===== config.mk =====
export PLATFORM = ihp-sg13g2
export DESIGN_NAME = fetch_unit
export DESIGN_NICKNAME = d
export VERILOG_FILES = /design/src/rtl/fetch_unit_pkg.sv /design/src/rtl/branch_lut.sv /design/src/rtl/fetch_unit.sv
export SDC_FILE = /design/constraint.sdc
export NUM_CORES = 1
export LEC_CHECK = 0
export BUFFER_PORTS_ARGS = -buffer_cell sg13g2_buf_4
export CORE_ASPECT_RATIO = 2
export CORE_MARGIN = 18
export CORE_UTILIZATION = 40
export CTS_CLUSTER_SIZE = 5
export DETAILED_ROUTE_END_ITERATION = 10
export MAX_ROUTING_LAYER = Metal4
export PLACE_DENSITY = 0.62
export SLEW_MARGIN = 40
export SYNTH_ARGS = -nofsm -noshare
export SYNTH_HDL_FRONTEND = slang
export SYNTH_SLANG_ARGS = --single-unit

===== constraint.sdc =====
create_clock -name Clk -period 1.7 [get_ports Clk]
set_clock_uncertainty 0.2 [all_clocks]
set_input_delay 0.085 -clock Clk [delete_from_list [all_inputs] [get_ports Clk]]
set_output_delay 0.085 -clock Clk [all_outputs]
set_load 0.1 [all_outputs]

===== src/rtl/fetch_unit_pkg.sv =====
// Shared definitions for the fetch unit: FSM states, program entry points
// and the absolute branch-target table.
package fetch_unit_pkg;

  typedef enum logic [1:0] {
    IDLE,
    RUN,
    DONE
  } state_t;

  localparam int unsigned PKG_PC_W = 10;
  typedef logic [PKG_PC_W-1:0] pkg_pc_t;

  localparam pkg_pc_t PROG_BASE [4] = '{
    10'h040, 10'h100, 10'h200, 10'h000
  };

  localparam pkg_pc_t BRANCH_LUT [32] = '{
    10'h3FC, 10'h020, 10'h040, 10'h060, 10'h080, 10'h0A0, 10'h0C0, 10'h0E0,
    10'h100, 10'h120, 10'h140, 10'h160, 10'h180, 10'h1A0, 10'h1C0, 10'h1E0,
    10'h200, 10'h220, 10'h240, 10'h260, 10'h280, 10'h2A0, 10'h2C0, 10'h2E0,
    10'h300, 10'h320, 10'h340, 10'h360, 10'h380, 10'h3A0, 10'h3C0, 10'h3FF
  };

endpackage


===== src/rtl/branch_lut.sv =====
// Combinational branch-target lookup: maps an instruction's target index to
// an absolute PC.
module branch_lut
  import fetch_unit_pkg::*;
#(
  parameter int unsigned PC_W      = 10,
  parameter int unsigned LUT_IDX_W = 5
) (
  input  logic [LUT_IDX_W-1:0] TargetIdx,
  output logic [PC_W-1:0]      Target
);

  always_comb begin
    Target = PC_W'(BRANCH_LUT[TargetIdx]);
  end

endmodule


===== src/rtl/fetch_unit.sv =====
// Instruction fetch sequencer: starts a selected program, steps or branches
// the PC each RUN cycle, and counts RUN cycles until a halt.
module fetch_unit
  import fetch_unit_pkg::*;
#(
  parameter int unsigned PC_W      = 10,
  parameter int unsigned LUT_IDX_W = 5
) (
  input  logic                 Clk,
  input  logic                 Reset,
  input  logic                 Start,
  input  logic [1:0]           ProgSel,
  input  logic                 Halt,
  input  logic                 Jump,
  input  logic                 BranchEn,
  input  logic                 BranchAccept,
  input  logic [LUT_IDX_W-1:0] TargetIdx,
  output logic [PC_W-1:0]      PC,
  output logic                 Running,
  output logic                 Done,
  output logic [15:0]          CycleCount
);

  state_t            r_state;
  state_t            w_state_next;
  logic [PC_W-1:0]   r_pc;
  logic [PC_W-1:0]   w_pc_next;
  logic [15:0]       r_cnt;
  logic [15:0]       w_cnt_next;
  logic [PC_W-1:0]   w_target;

  branch_lut #(
    .PC_W      (PC_W),
    .LUT_IDX_W (LUT_IDX_W)
  ) u_branch_lut (
    .TargetIdx (TargetIdx),
    .Target    (w_target)
  );

  always_ff @(posedge Clk) begin
    if (Reset) begin
      r_state <= IDLE;
      r_pc    <= '0;
      r_cnt   <= '0;
    end else begin
      r_state <= w_state_next;
      r_pc    <= w_pc_next;
      r_cnt   <= w_cnt_next;
    end
  end

  always_comb begin
    w_state_next = r_state;
    w_pc_next    = r_pc;
    w_cnt_next   = r_cnt;
    unique case (r_state)
      IDLE, DONE: begin
        if (Start) begin
          w_state_next = RUN;
          w_pc_next    = PC_W'(PROG_BASE[ProgSel]);
          w_cnt_next   = '0;
        end
      end
      RUN: begin
        // The halting cycle still counts as a RUN cycle.
        if (r_cnt != '1) w_cnt_next = r_cnt + 16'd1;
        if (Halt) begin
          w_state_next = DONE;
        end else if (Jump || (BranchEn && BranchAccept)) begin
          w_pc_next = w_target;
        end else begin
          w_pc_next = r_pc + PC_W'(1);
        end
      end
      default: w_state_next = IDLE;
    endcase
  end

  assign PC         = r_pc;
  assign CycleCount = r_cnt;
  assign Running    = (r_state == RUN);
  assign Done       = (r_state == DONE);

endmodule


==> metrics.yaml, run 1 <==
status: "finished clean"
clk_latency_ps: 200
grt_util_metal4_pct: 0.208
yosysUniqueCellTypes: 31
top_usage_layer: "Metal2"
areaGrowthSynthToFinish_pct: 32.8
ant_nets: 0
hold_slack_ps: 5.46
cts_buffer_depth: 2
antenna_found_initial: 0
drc: 0
r2r_slack_ps: 140
gp_congestion: 0.592
reg2reg_to: "PC[6]$_SDFFE_PP0P_"
crit_fanout: 8
synth_top_area_cell: "dfrbpq_1"
dp_cells: 304
power_uw: 1390
ctsResizeCount: 0
grt_setup_unrepaired: "false"
hold_class: "input port to flip-flop"
antenna_cells: 0
use_metal3_pct: 8.13
report.final.slew_viol_count: 0
netlist_instances: 230
p_int_uw: 1100
htree_levels: 2
finalCritPeriodShare_pct: 92.0
fmax_mhz: 639
vias: 1886
post-place-ws_ps: 274
syn_area_sq_um: 3230
synth_xor_xnor_area_share_pct: 1.80
ys.flop_type: "dfrbpq_1"
grt_pass1_wl_um: 11700
start_util_pct: 41.2
holdBufCountCts: 8
layout-drive-gt1-share_pct: 17.6
required_ps: 1570
finalWorstPathRequiredPeriod_ps: 1560
finalWirelength_um: 7490
comb_power_share_pct: 14.4
drt_iter0_markers: 144
design.die.area_sq_um: 16200
grtUsageTotal_pct: 9.30
vias_per_cell: 5.91
switchingPower_uw: 292
muxShareOfSynthArea_pct: 1.68
clkPwrFrac_pct: 19.8
min_path_cells: 5
seqPwrFrac_pct: 65.8
grt_overflow: 0
p_leak_uw: 0.238
crit_path_end_kind: "flip-flop"
setup_viol: 0
stdcell_count: 319
numCtsBuffers: 5
die_w_um: 99.6
hold_end: "PC[8]$_SDFFE_PP0P_"
core-area_sq_um: 7840
clk_pin_slew_worst_paths_ps: 60
crit_start: "r_state[0]$_SDFFE_PP0P_"
setup_ws_ps: 136
synth_comb_area_leader: "simple AND/OR/NAND/NOR gates"
yosys_warnings: 1
cellPowerDensity_nw_per_um2: 323
finalHoldViolations: 0
r2r_cells: 7
cp-start-kind: "flip-flop"
final_nets: 333
hpwlAfterDp_um: 6000
arrival_ps: 1430
die_h_um: 163
setup_tns_ps: 0
worstSetupPathType: "flip-flop to flip-flop"
grtUsagemetal2_pct: 19.9
r2r-start: "r_state[0]$_SDFFE_PP0P_"
numPortBuffers: 41
synth_top_area_share_pct: 42.4
grt_max_degree: 9
synth_area_per_cell_sq_um: 14.1
hold_path.startpoint: "TargetIdx[3]"
drv_fanout: 0
synth_top_cells_by_area: "dfrbpq_1, a21oi_1, o21ai_1"
cts_tree: "done"
ios: 42
first_pass_iters: 4
root_buffer: "buf_4"
cts_setup_buffers: 0
core.rowCount: 33
relSlewSlack_pct: 87.6
wl_per_cell_um: 23.5
sw_frac_of_total_pct: 21.0
cts.sinks: 28
ys_seq_area_share_pct: 42.4
yosys.area_share.simple_pct: 27.3
synth-compound-area-share_pct: 21.7
max_cap_violations: 0
tightestPinTransition_ps: 311
ir_drop_mv: 3.19
synth_seq_cells: 28
taps: 0
grt_pass1_vias: 1809
-- worst max path at each step --
stage	to	slack (ps)	cells after the start
after global routing	PC[6]$_SDFFE_PP0P_	50	7
after detailed placement	CycleCount[10]$_SDFFE_PP0P_	270	5
after floorplan	CycleCount[12]$_SDFFE_PP0P_	50	5
final	PC[6]$_SDFFE_PP0P_	140	7
after global placement	PC[9]$_SDFFE_PP0P_	270	6
after CTS	PC[6]$_SDFFE_PP0P_	160	7
-- cells in the mapped netlist, drive strengths merged (2+ instances only) --
library cell / count
inv: 15
a221oi: 4
nand4: 6
nand2b: 3
xnor2: 2
a21oi: 33
dfrbpq: 28
and2: 3
or2: 6
o21ai: 22
nor2: 24
nor2b: 5
xor2: 2
nor3: 11
buf: 10
mux2: 3
a21o: 6
nand2: 17
nand3: 12
nand3b: 3
nor4: 5
and3: 2
a22oi: 6
-- worst max-delay path, cell delays in order, from the launching register on --
cell	delay, ps
dfrbpq_1	220
nand2b_1	70
inv_1	120
buf_4	130
nor3_1	110
dlygate4sd3_1	410
nor2_1	40
a221oi_1	130
-- power groups by stage --
stage / logic [uW] / registers (uW) / clock network [uW]
global route: 218 / 914 / 307
finish: 200 / 914 / 274
CTS: 201 / 913 / 282
global placement: 189 / 928 / 0
detailed placement: 189 / 928 / 0
floorplan: 84.9 / 964 / 0
-- logic make-up (layout without fill, tap and decap cells) --
kind of cell    count (synthesis)  in the layout
flops                          28             28
xor+xnor                        4              4
mux                             3              3
buf+inv                        25             87
compound gates                 71             71
simple gates                   98             98
other cells                     1             28
-- flip-flops by register name, indices dropped and copies added, names as in the netlist --
register,flops
CycleCount,16
PC,10
r_state,2
-- cell type report --
class / count / area, sq um
repair buffers: 65 / 849
clock buffers: 7 / 87.1
fillers: 480 / 3550
tie cells: 28 / 203
multi-input cells: 176 / 1690
inverters: 15 / 81.6
flip-flops and latches: 28 / 1380
-- cells in the final DEF, fill, tap and decap left out, drive strengths merged, types with 3 or more instances in the layout --
cell,n
a21oi,33
and2,3
a21o,6
nand3,12
nand3b,3
nand2b,3
a22oi,6
a221oi,4
or2,6
tiehi,28
nor3,11
o21ai,22
nor2,24
dfrbpq,28
buf,64
dlygate4sd3,8
nand2,17
nor4,5
nand4,6
inv,15
nor2b,5
mux2,3
-- metal layers --
layer / wire length, um / share of wire (%) / vias up
Metal5: 0 / 0 / -
Metal4: 300 / 4.0 / 0
Metal3: 2710 / 36 / 42
Metal2: 4480 / 60 / 855
Metal1: - / - / 989
-- through the flow --
step / utilization, % / instance area, sq um
2_1_floorplan: - / 3440
3_3_place_gp: 52.0 / 4080
3_5_place_dp: 52.0 / 4080
4_1_cts: 54.8 / 4290
5_1_grt: 54.8 / 4290
6_report: 54.8 / 4290
Power figures use the tool's default switching activity.
==> run 2, diff against run 1 <==
==> constraint.sdc (replaced) <==
create_clock -name Clk -period 1.8 [get_ports Clk]
set_clock_uncertainty 0.2 [all_clocks]
set_input_delay 0.09 -clock Clk [delete_from_list [all_inputs] [get_ports Clk]]
set_output_delay 0.09 -clock Clk [all_outputs]
set_load 0.1 [all_outputs]
==> metrics.yaml, run 2 (synthesized netlist as in run 1, its figures left out) <==
status: "finished clean"
arrival_ps: 1380  # -50 ps
ir_drop_mv: 4.28  # +34%
cts_buffer_depth: 2  # unchanged
cpLargestDelayFamily: "simple AND/OR/NAND/NOR gates"
p_leak_uw: 0.240  # +0.83%
finalHoldViolations: 0  # unchanged
cts_setup_buffers: 0  # unchanged
gp_congestion: 0.582  # -1.6%
die_h_um: 163  # unchanged
hold_class: "input port to flip-flop"
ant_nets: 0  # unchanged
path_buf_inv: 0  # -3
clk_latency_ps: 190  # about the same
largest_reg_flops: 16  # unchanged
first_pass_iters: 4  # unchanged
grtUsageTotal_pct: 9.60  # +0.30 points
layout-drive-gt1-share_pct: 16.1  # -1.4 points
crit_fanout: 6  # -2
post-place-ws_ps: 289  # +15.7 ps
required_ps: 1670  # +100 ps
cts.sinks: 28  # unchanged
drt_iter0_markers: 124  # -14%
max_cap_violations: 0  # unchanged
grt_overflow: 0  # unchanged
finalWorstPathRequiredPeriod_ps: 1510  # -51.9 ps
crit_path_end_kind: "flip-flop"
ios: 42  # unchanged
path_cells: "nand4_1, nor4_2, a21o_2, o21ai_1, a21oi_1"
setup_viol: 0  # unchanged
vias_per_cell: 5.98  # +1.2%
taps: 0  # unchanged
wl_per_cell_um: 24.2  # +3.2%
ctsResizeCount: 0  # unchanged
mostFrequentLayoutCell: "buf_4"
antenna_cells: 0  # unchanged
hpwlAfterDp_um: 6280  # +4.6%
setup_ws_ps: 288  # +152 ps
core-area_sq_um: 7840  # unchanged
vias: 1891  # +0.27%
htree_levels: 2  # unchanged
holdBufCountCts: 7  # -1
cp-start-kind: "flip-flop"
worstSetupPathType: "flip-flop to flip-flop"
report.final.slew_viol_count: 0  # unchanged
drv_fanout: 0  # unchanged
tightestPinTransition_ps: 348  # +36.9 ps
final_nets: 332  # -0.30%
numPortBuffers: 41  # unchanged
placed_area_sq_um: 4060  # -0.36%
fmax_mhz: 661  # +3.4%
numCtsBuffers: 5  # unchanged
areaGrowthSynthToFinish_pct: 31.4
grt_pass1_vias: 1797  # -0.66%
cts_tree: "done"
setup_tns_ps: 0  # unchanged
finalCritPeriodShare_pct: 84.0  # -8.0 points
relSlewSlack_pct: 86.1  # -1.5 points
final_cell_mix: "buf_4, a21oi_1, dfrbpq_1, tiehi, nor2_1"
stdcell_area_sq_um: 4250  # -1.1%
grt_setup_unrepaired: "false"
grt_pass1_wl_um: 12100  # +3.2%
drc: 0  # unchanged
slowest_stage: "nor4_2"
root_buffer: "buf_4"
critPathMaxStageDelay_ps: 290  # -120 ps
antenna_found_initial: 0  # unchanged
die_w_um: 99.6  # unchanged
clk_pin_slew_worst_paths_ps: 50  # about the same
grt_max_degree: 9  # unchanged
finalWirelength_um: 7650  # +2.2%
cellPowerDensity_nw_per_um2: 302  # -6.5%
design.die.area_sq_um: 16200  # unchanged
core.rowCount: 33  # unchanged
start_util_pct: 41.2  # unchanged
[run 2: per-stage QoR]
stage / cells / total power [uW] / util [%] / hold WS (ps)
after floorplan: 257 / 990 / - / 18.4
after global placement: 304 / 1050 / 51.8 / 41.8
after detailed placement: 304 / 1050 / 51.8 / 42.9
after CTS: 316 / 1290 / 54.2 / 3.79
after global routing: 316 / 1330 / 54.2 / 13.9
final: 316 / 1280 / 54.2 / 8.84
[run 2: worst paths after layout]
check / cells after the start / startpoint / slack [ps] / end
max: 5 / CycleCount[7]$_SDFFE_PP0P_ / 290 / CycleCount[12]$_SDFFE_PP0P_
min: 5 / TargetIdx[3] / 9 / PC[8]$_SDFFE_PP0P_
max reg2reg: 5 / CycleCount[7]$_SDFFE_PP0P_ / 290 / CycleCount[12]$_SDFFE_PP0P_
min reg2reg: 2 / PC[5]$_SDFFE_PP0P_ / 140 / PC[5]$_SDFFE_PP0P_
[run 2: final cells by class]
class	instances	area, sq um
flip-flops and latches	28	1370
fillers	489	3590
multi-input cells	176	1690
repair buffers	64	826
clock buffers	5	72.6
tie cells	28	203
inverters	15	81.6
[run 2: where the power goes]
part	switching [uW]	internal [uW]
logic	125	63.7
registers	8.22	854
clock network	130	103
total	263	1020
[run 2: worst min-delay path, cell delays in order]
cell      delay (ps)
buf_4             60
nor2_1            60
a221oi_1          70
a21oi_1           50
nor3_1            40
[run 2: per-layer routing]
metal	global-route usage, %	wire length [um]	vias to the layer above
Metal1	-	-	986
Metal2	20.8	4590	841
Metal3	8.31	2700	64
Metal4	0	366	0
Metal5	-	0	-
==> run 3, diff against run 2 <==
--- a/config.mk
+++ b/config.mk
@@ -12,7 +12,7 @@
 export CTS_CLUSTER_SIZE = 5
 export DETAILED_ROUTE_END_ITERATION = 10
 export MAX_ROUTING_LAYER = Metal4
-export PLACE_DENSITY = 0.62
+export PLACE_DENSITY = 0.64
 export SLEW_MARGIN = 40
 export SYNTH_ARGS = -nofsm -noshare
 export SYNTH_HDL_FRONTEND = slang
==> constraint.sdc (replaced) <==
create_clock -name Clk -period 1.3 [get_ports Clk]
set_clock_uncertainty 0.2 [all_clocks]
set_input_delay 0.065 -clock Clk [delete_from_list [all_inputs] [get_ports Clk]]
set_output_delay 0.065 -clock Clk [all_outputs]
set_load 0.1 [all_outputs]
==> metrics.yaml, run 3 (synthesized netlist as in run 1, its figures left out) <==
required_ps: 1180  # -490 ps
layout-drive-gt1-share_pct: 28.6  # +12 points
clk_pin_slew_worst_paths_ps: 50  # about the same
drv_fanout: 0  # unchanged
violations: "setup timing"
gp_congestion: 0.584  # +0.19%
final_nets: 380  # +14%
route.metal3.wl_um: 2630  # -2.4%
status: "complete, but fails checks"
vias: 2091  # +11%
grt_overflow: 0  # unchanged
crit_fanout: 6  # unchanged
worstSetupPathType: "flip-flop to flip-flop"
ir_drop_mv: 5.42  # +27%
clk_latency_ps: 200  # about the same
htree_levels: 2  # unchanged
grt_pass1_wl_um: 12700  # +5.0%
finalCritPeriodShare_pct: 101  # +17 points
cts.sinks: 28  # unchanged
arrival_ps: 1190  # -190 ps
stdcell_area_sq_um: 4820  # +13%
fmax_mhz: 763  # +15%
antenna_found_initial: 0  # unchanged
critPathMaxStageDelay_ps: 230  # -60 ps
core-area_sq_um: 7840  # unchanged
taps: 0  # unchanged
ios: 42  # unchanged
reg2reg_to: "CycleCount[2]$_SDFFE_PP0P_"
hold_class: "input port to flip-flop"
die_h_um: 163  # unchanged
setup_ws_ps: -10.3  # -298 ps
core.rowCount: 33  # unchanged
fillers: 471  # -3.7%
drt_iter0_markers: 201  # +62%
drc: 0  # unchanged
slowest_stage: "a21o_2"
finalHoldViolations: 0  # unchanged
finalWorstPathRequiredPeriod_ps: 1310  # -202 ps
final_cell_mix: "buf_4, buf_1, a21oi_1"
root_buffer: "buf_4"
numPortBuffers: 41  # unchanged
die_w_um: 99.6  # unchanged
design.die.area_sq_um: 16200  # unchanged
cp-start-kind: "flip-flop"
wl_per_cell_um: 22.9  # -5.7%
p_leak_uw: 0.209  # -13%
ant_nets: 0  # unchanged
antenna_cells: 0  # unchanged
endpoint: "CycleCount[2]$_SDFFE_PP0P_"
grt_pass1_vias: 1961  # +9.1%
crit_start: "CycleCount[3]$_SDFFE_PP0P_"
hpwlAfterDp_um: 6740  # +7.3%
areaGrowthSynthToFinish_pct: 49.0
r2r-start: "CycleCount[3]$_SDFFE_PP0P_"
cts_buffer_depth: 2  # unchanged
r2r_cells: 6  # +1
dr_wl_metal4_um: 735  # +100%
report.final.slew_viol_count: 0  # unchanged
max_cap_violations: 0  # unchanged
path_cells: "nand4_1, buf_4, nor4_2, a21o_2, a22oi_1, nor2_1"
grt_max_degree: 9  # unchanged
largest_reg_flops: 16  # unchanged
setup_viol: 3  # +3
cellPowerDensity_nw_per_um2: 386  # +28%
placed_area_sq_um: 4440  # +9.2%
vias_per_cell: 5.70  # -4.8%
numCtsBuffers: 5  # unchanged
mostFrequentLayoutCell: "buf_4"
crit_path_end_kind: "flip-flop"
grtUsageTotal_pct: 10.2  # +0.56 points
start_util_pct: 41.2  # unchanged
grt_setup_unrepaired: "true"
finalWirelength_um: 8390  # +9.6%
r2r_slack_ps: -10  # -300 ps
power_uw: 1860  # +45%
hold_slack_ps: 23.9  # +15.1 ps
post-route-util_pct: 61.4  # +7.3 points
first_pass_iters: 4  # unchanged
relSlewSlack_pct: 89.5  # +3.4 points
wl_metal2_um: 5020  # +9.3%
tightestPinTransition_ps: 263  # -84.8 ps
cts_tree: "done"
[run 3: final cells by class]
type                       instances  area [sq um]  area share, %
clock buffer                       8          94.3           1.96
timing repair buffer             112          1250           25.9
sequential                        28          1410           29.3
inverter                          15          83.5           1.73
multi-input combinational        176          1770           36.8
tie                               28           203           4.22
[run 3: worst min-delay path by stage]
stage                             from                      end  slack [ps]  cells after the start
final                     TargetIdx[1]       PC[6]$_SDFFE_PP0P_          20                      4
after global routing      TargetIdx[1]       PC[6]$_SDFFE_PP0P_          30                      4
after CTS                 TargetIdx[0]       PC[5]$_SDFFE_PP0P_          20                      5
after detailed placement         Reset       PC[0]$_SDFFE_PP0P_          30                      2
after global placement           Reset       PC[1]$_SDFFE_PP0P_          30                      2
after floorplan                   Halt  r_state[1]$_SDFFE_PP0P_          -7                      2
[run 3: where the power goes]
part / switching (uW) / internal [uW] / total [uW]
Combinational: 184 / 108 / 291
Clock: 205 / 169 / 374
Sequential: 9.00 / 1190 / 1200
[run 3: metal layers]
metal | GRT usage [%] | vias to the layer above | share of wire, %
Metal1 | - | 1084 | -
Metal2 | 22.7 | 920 | 60
Metal3 | 7.78 | 87 | 31
Metal4 | 0.712 | 0 | 8.8
Metal5 | - | - | 0
[run 3: critical path, delay by kind of cell (launching register included)]
family	cells	cell delay [ps]
AOI/OAI and AO/OA	2	320
buffers and inverters	1	110
DFF	1	200
and+or+nand+nor	3	370
[run 3: stage by stage]
step                      setup slack (ps)  TNS [ps]  instances
final                                -10.3     -19.2        367
after floorplan                       -180     -1990        257
after global placement               -21.3     -59.6        343
after CTS                           -0.837    -0.837        362
after global routing                 -59.5      -499        367
after detailed placement             -28.4     -86.8        343
[run 3: timing repair]
| action | CTS | global route |
|---|---|---|
| setup buffers | 3 | 5 |
| resized for setup | 10 | 12 |
| pin swaps | 7 | 12 |
| hold endpoints to repair | 14 | 0 |
| endpoints found under the setup margin | 6 | 23 |
| hold buffers | 8 | 0 |
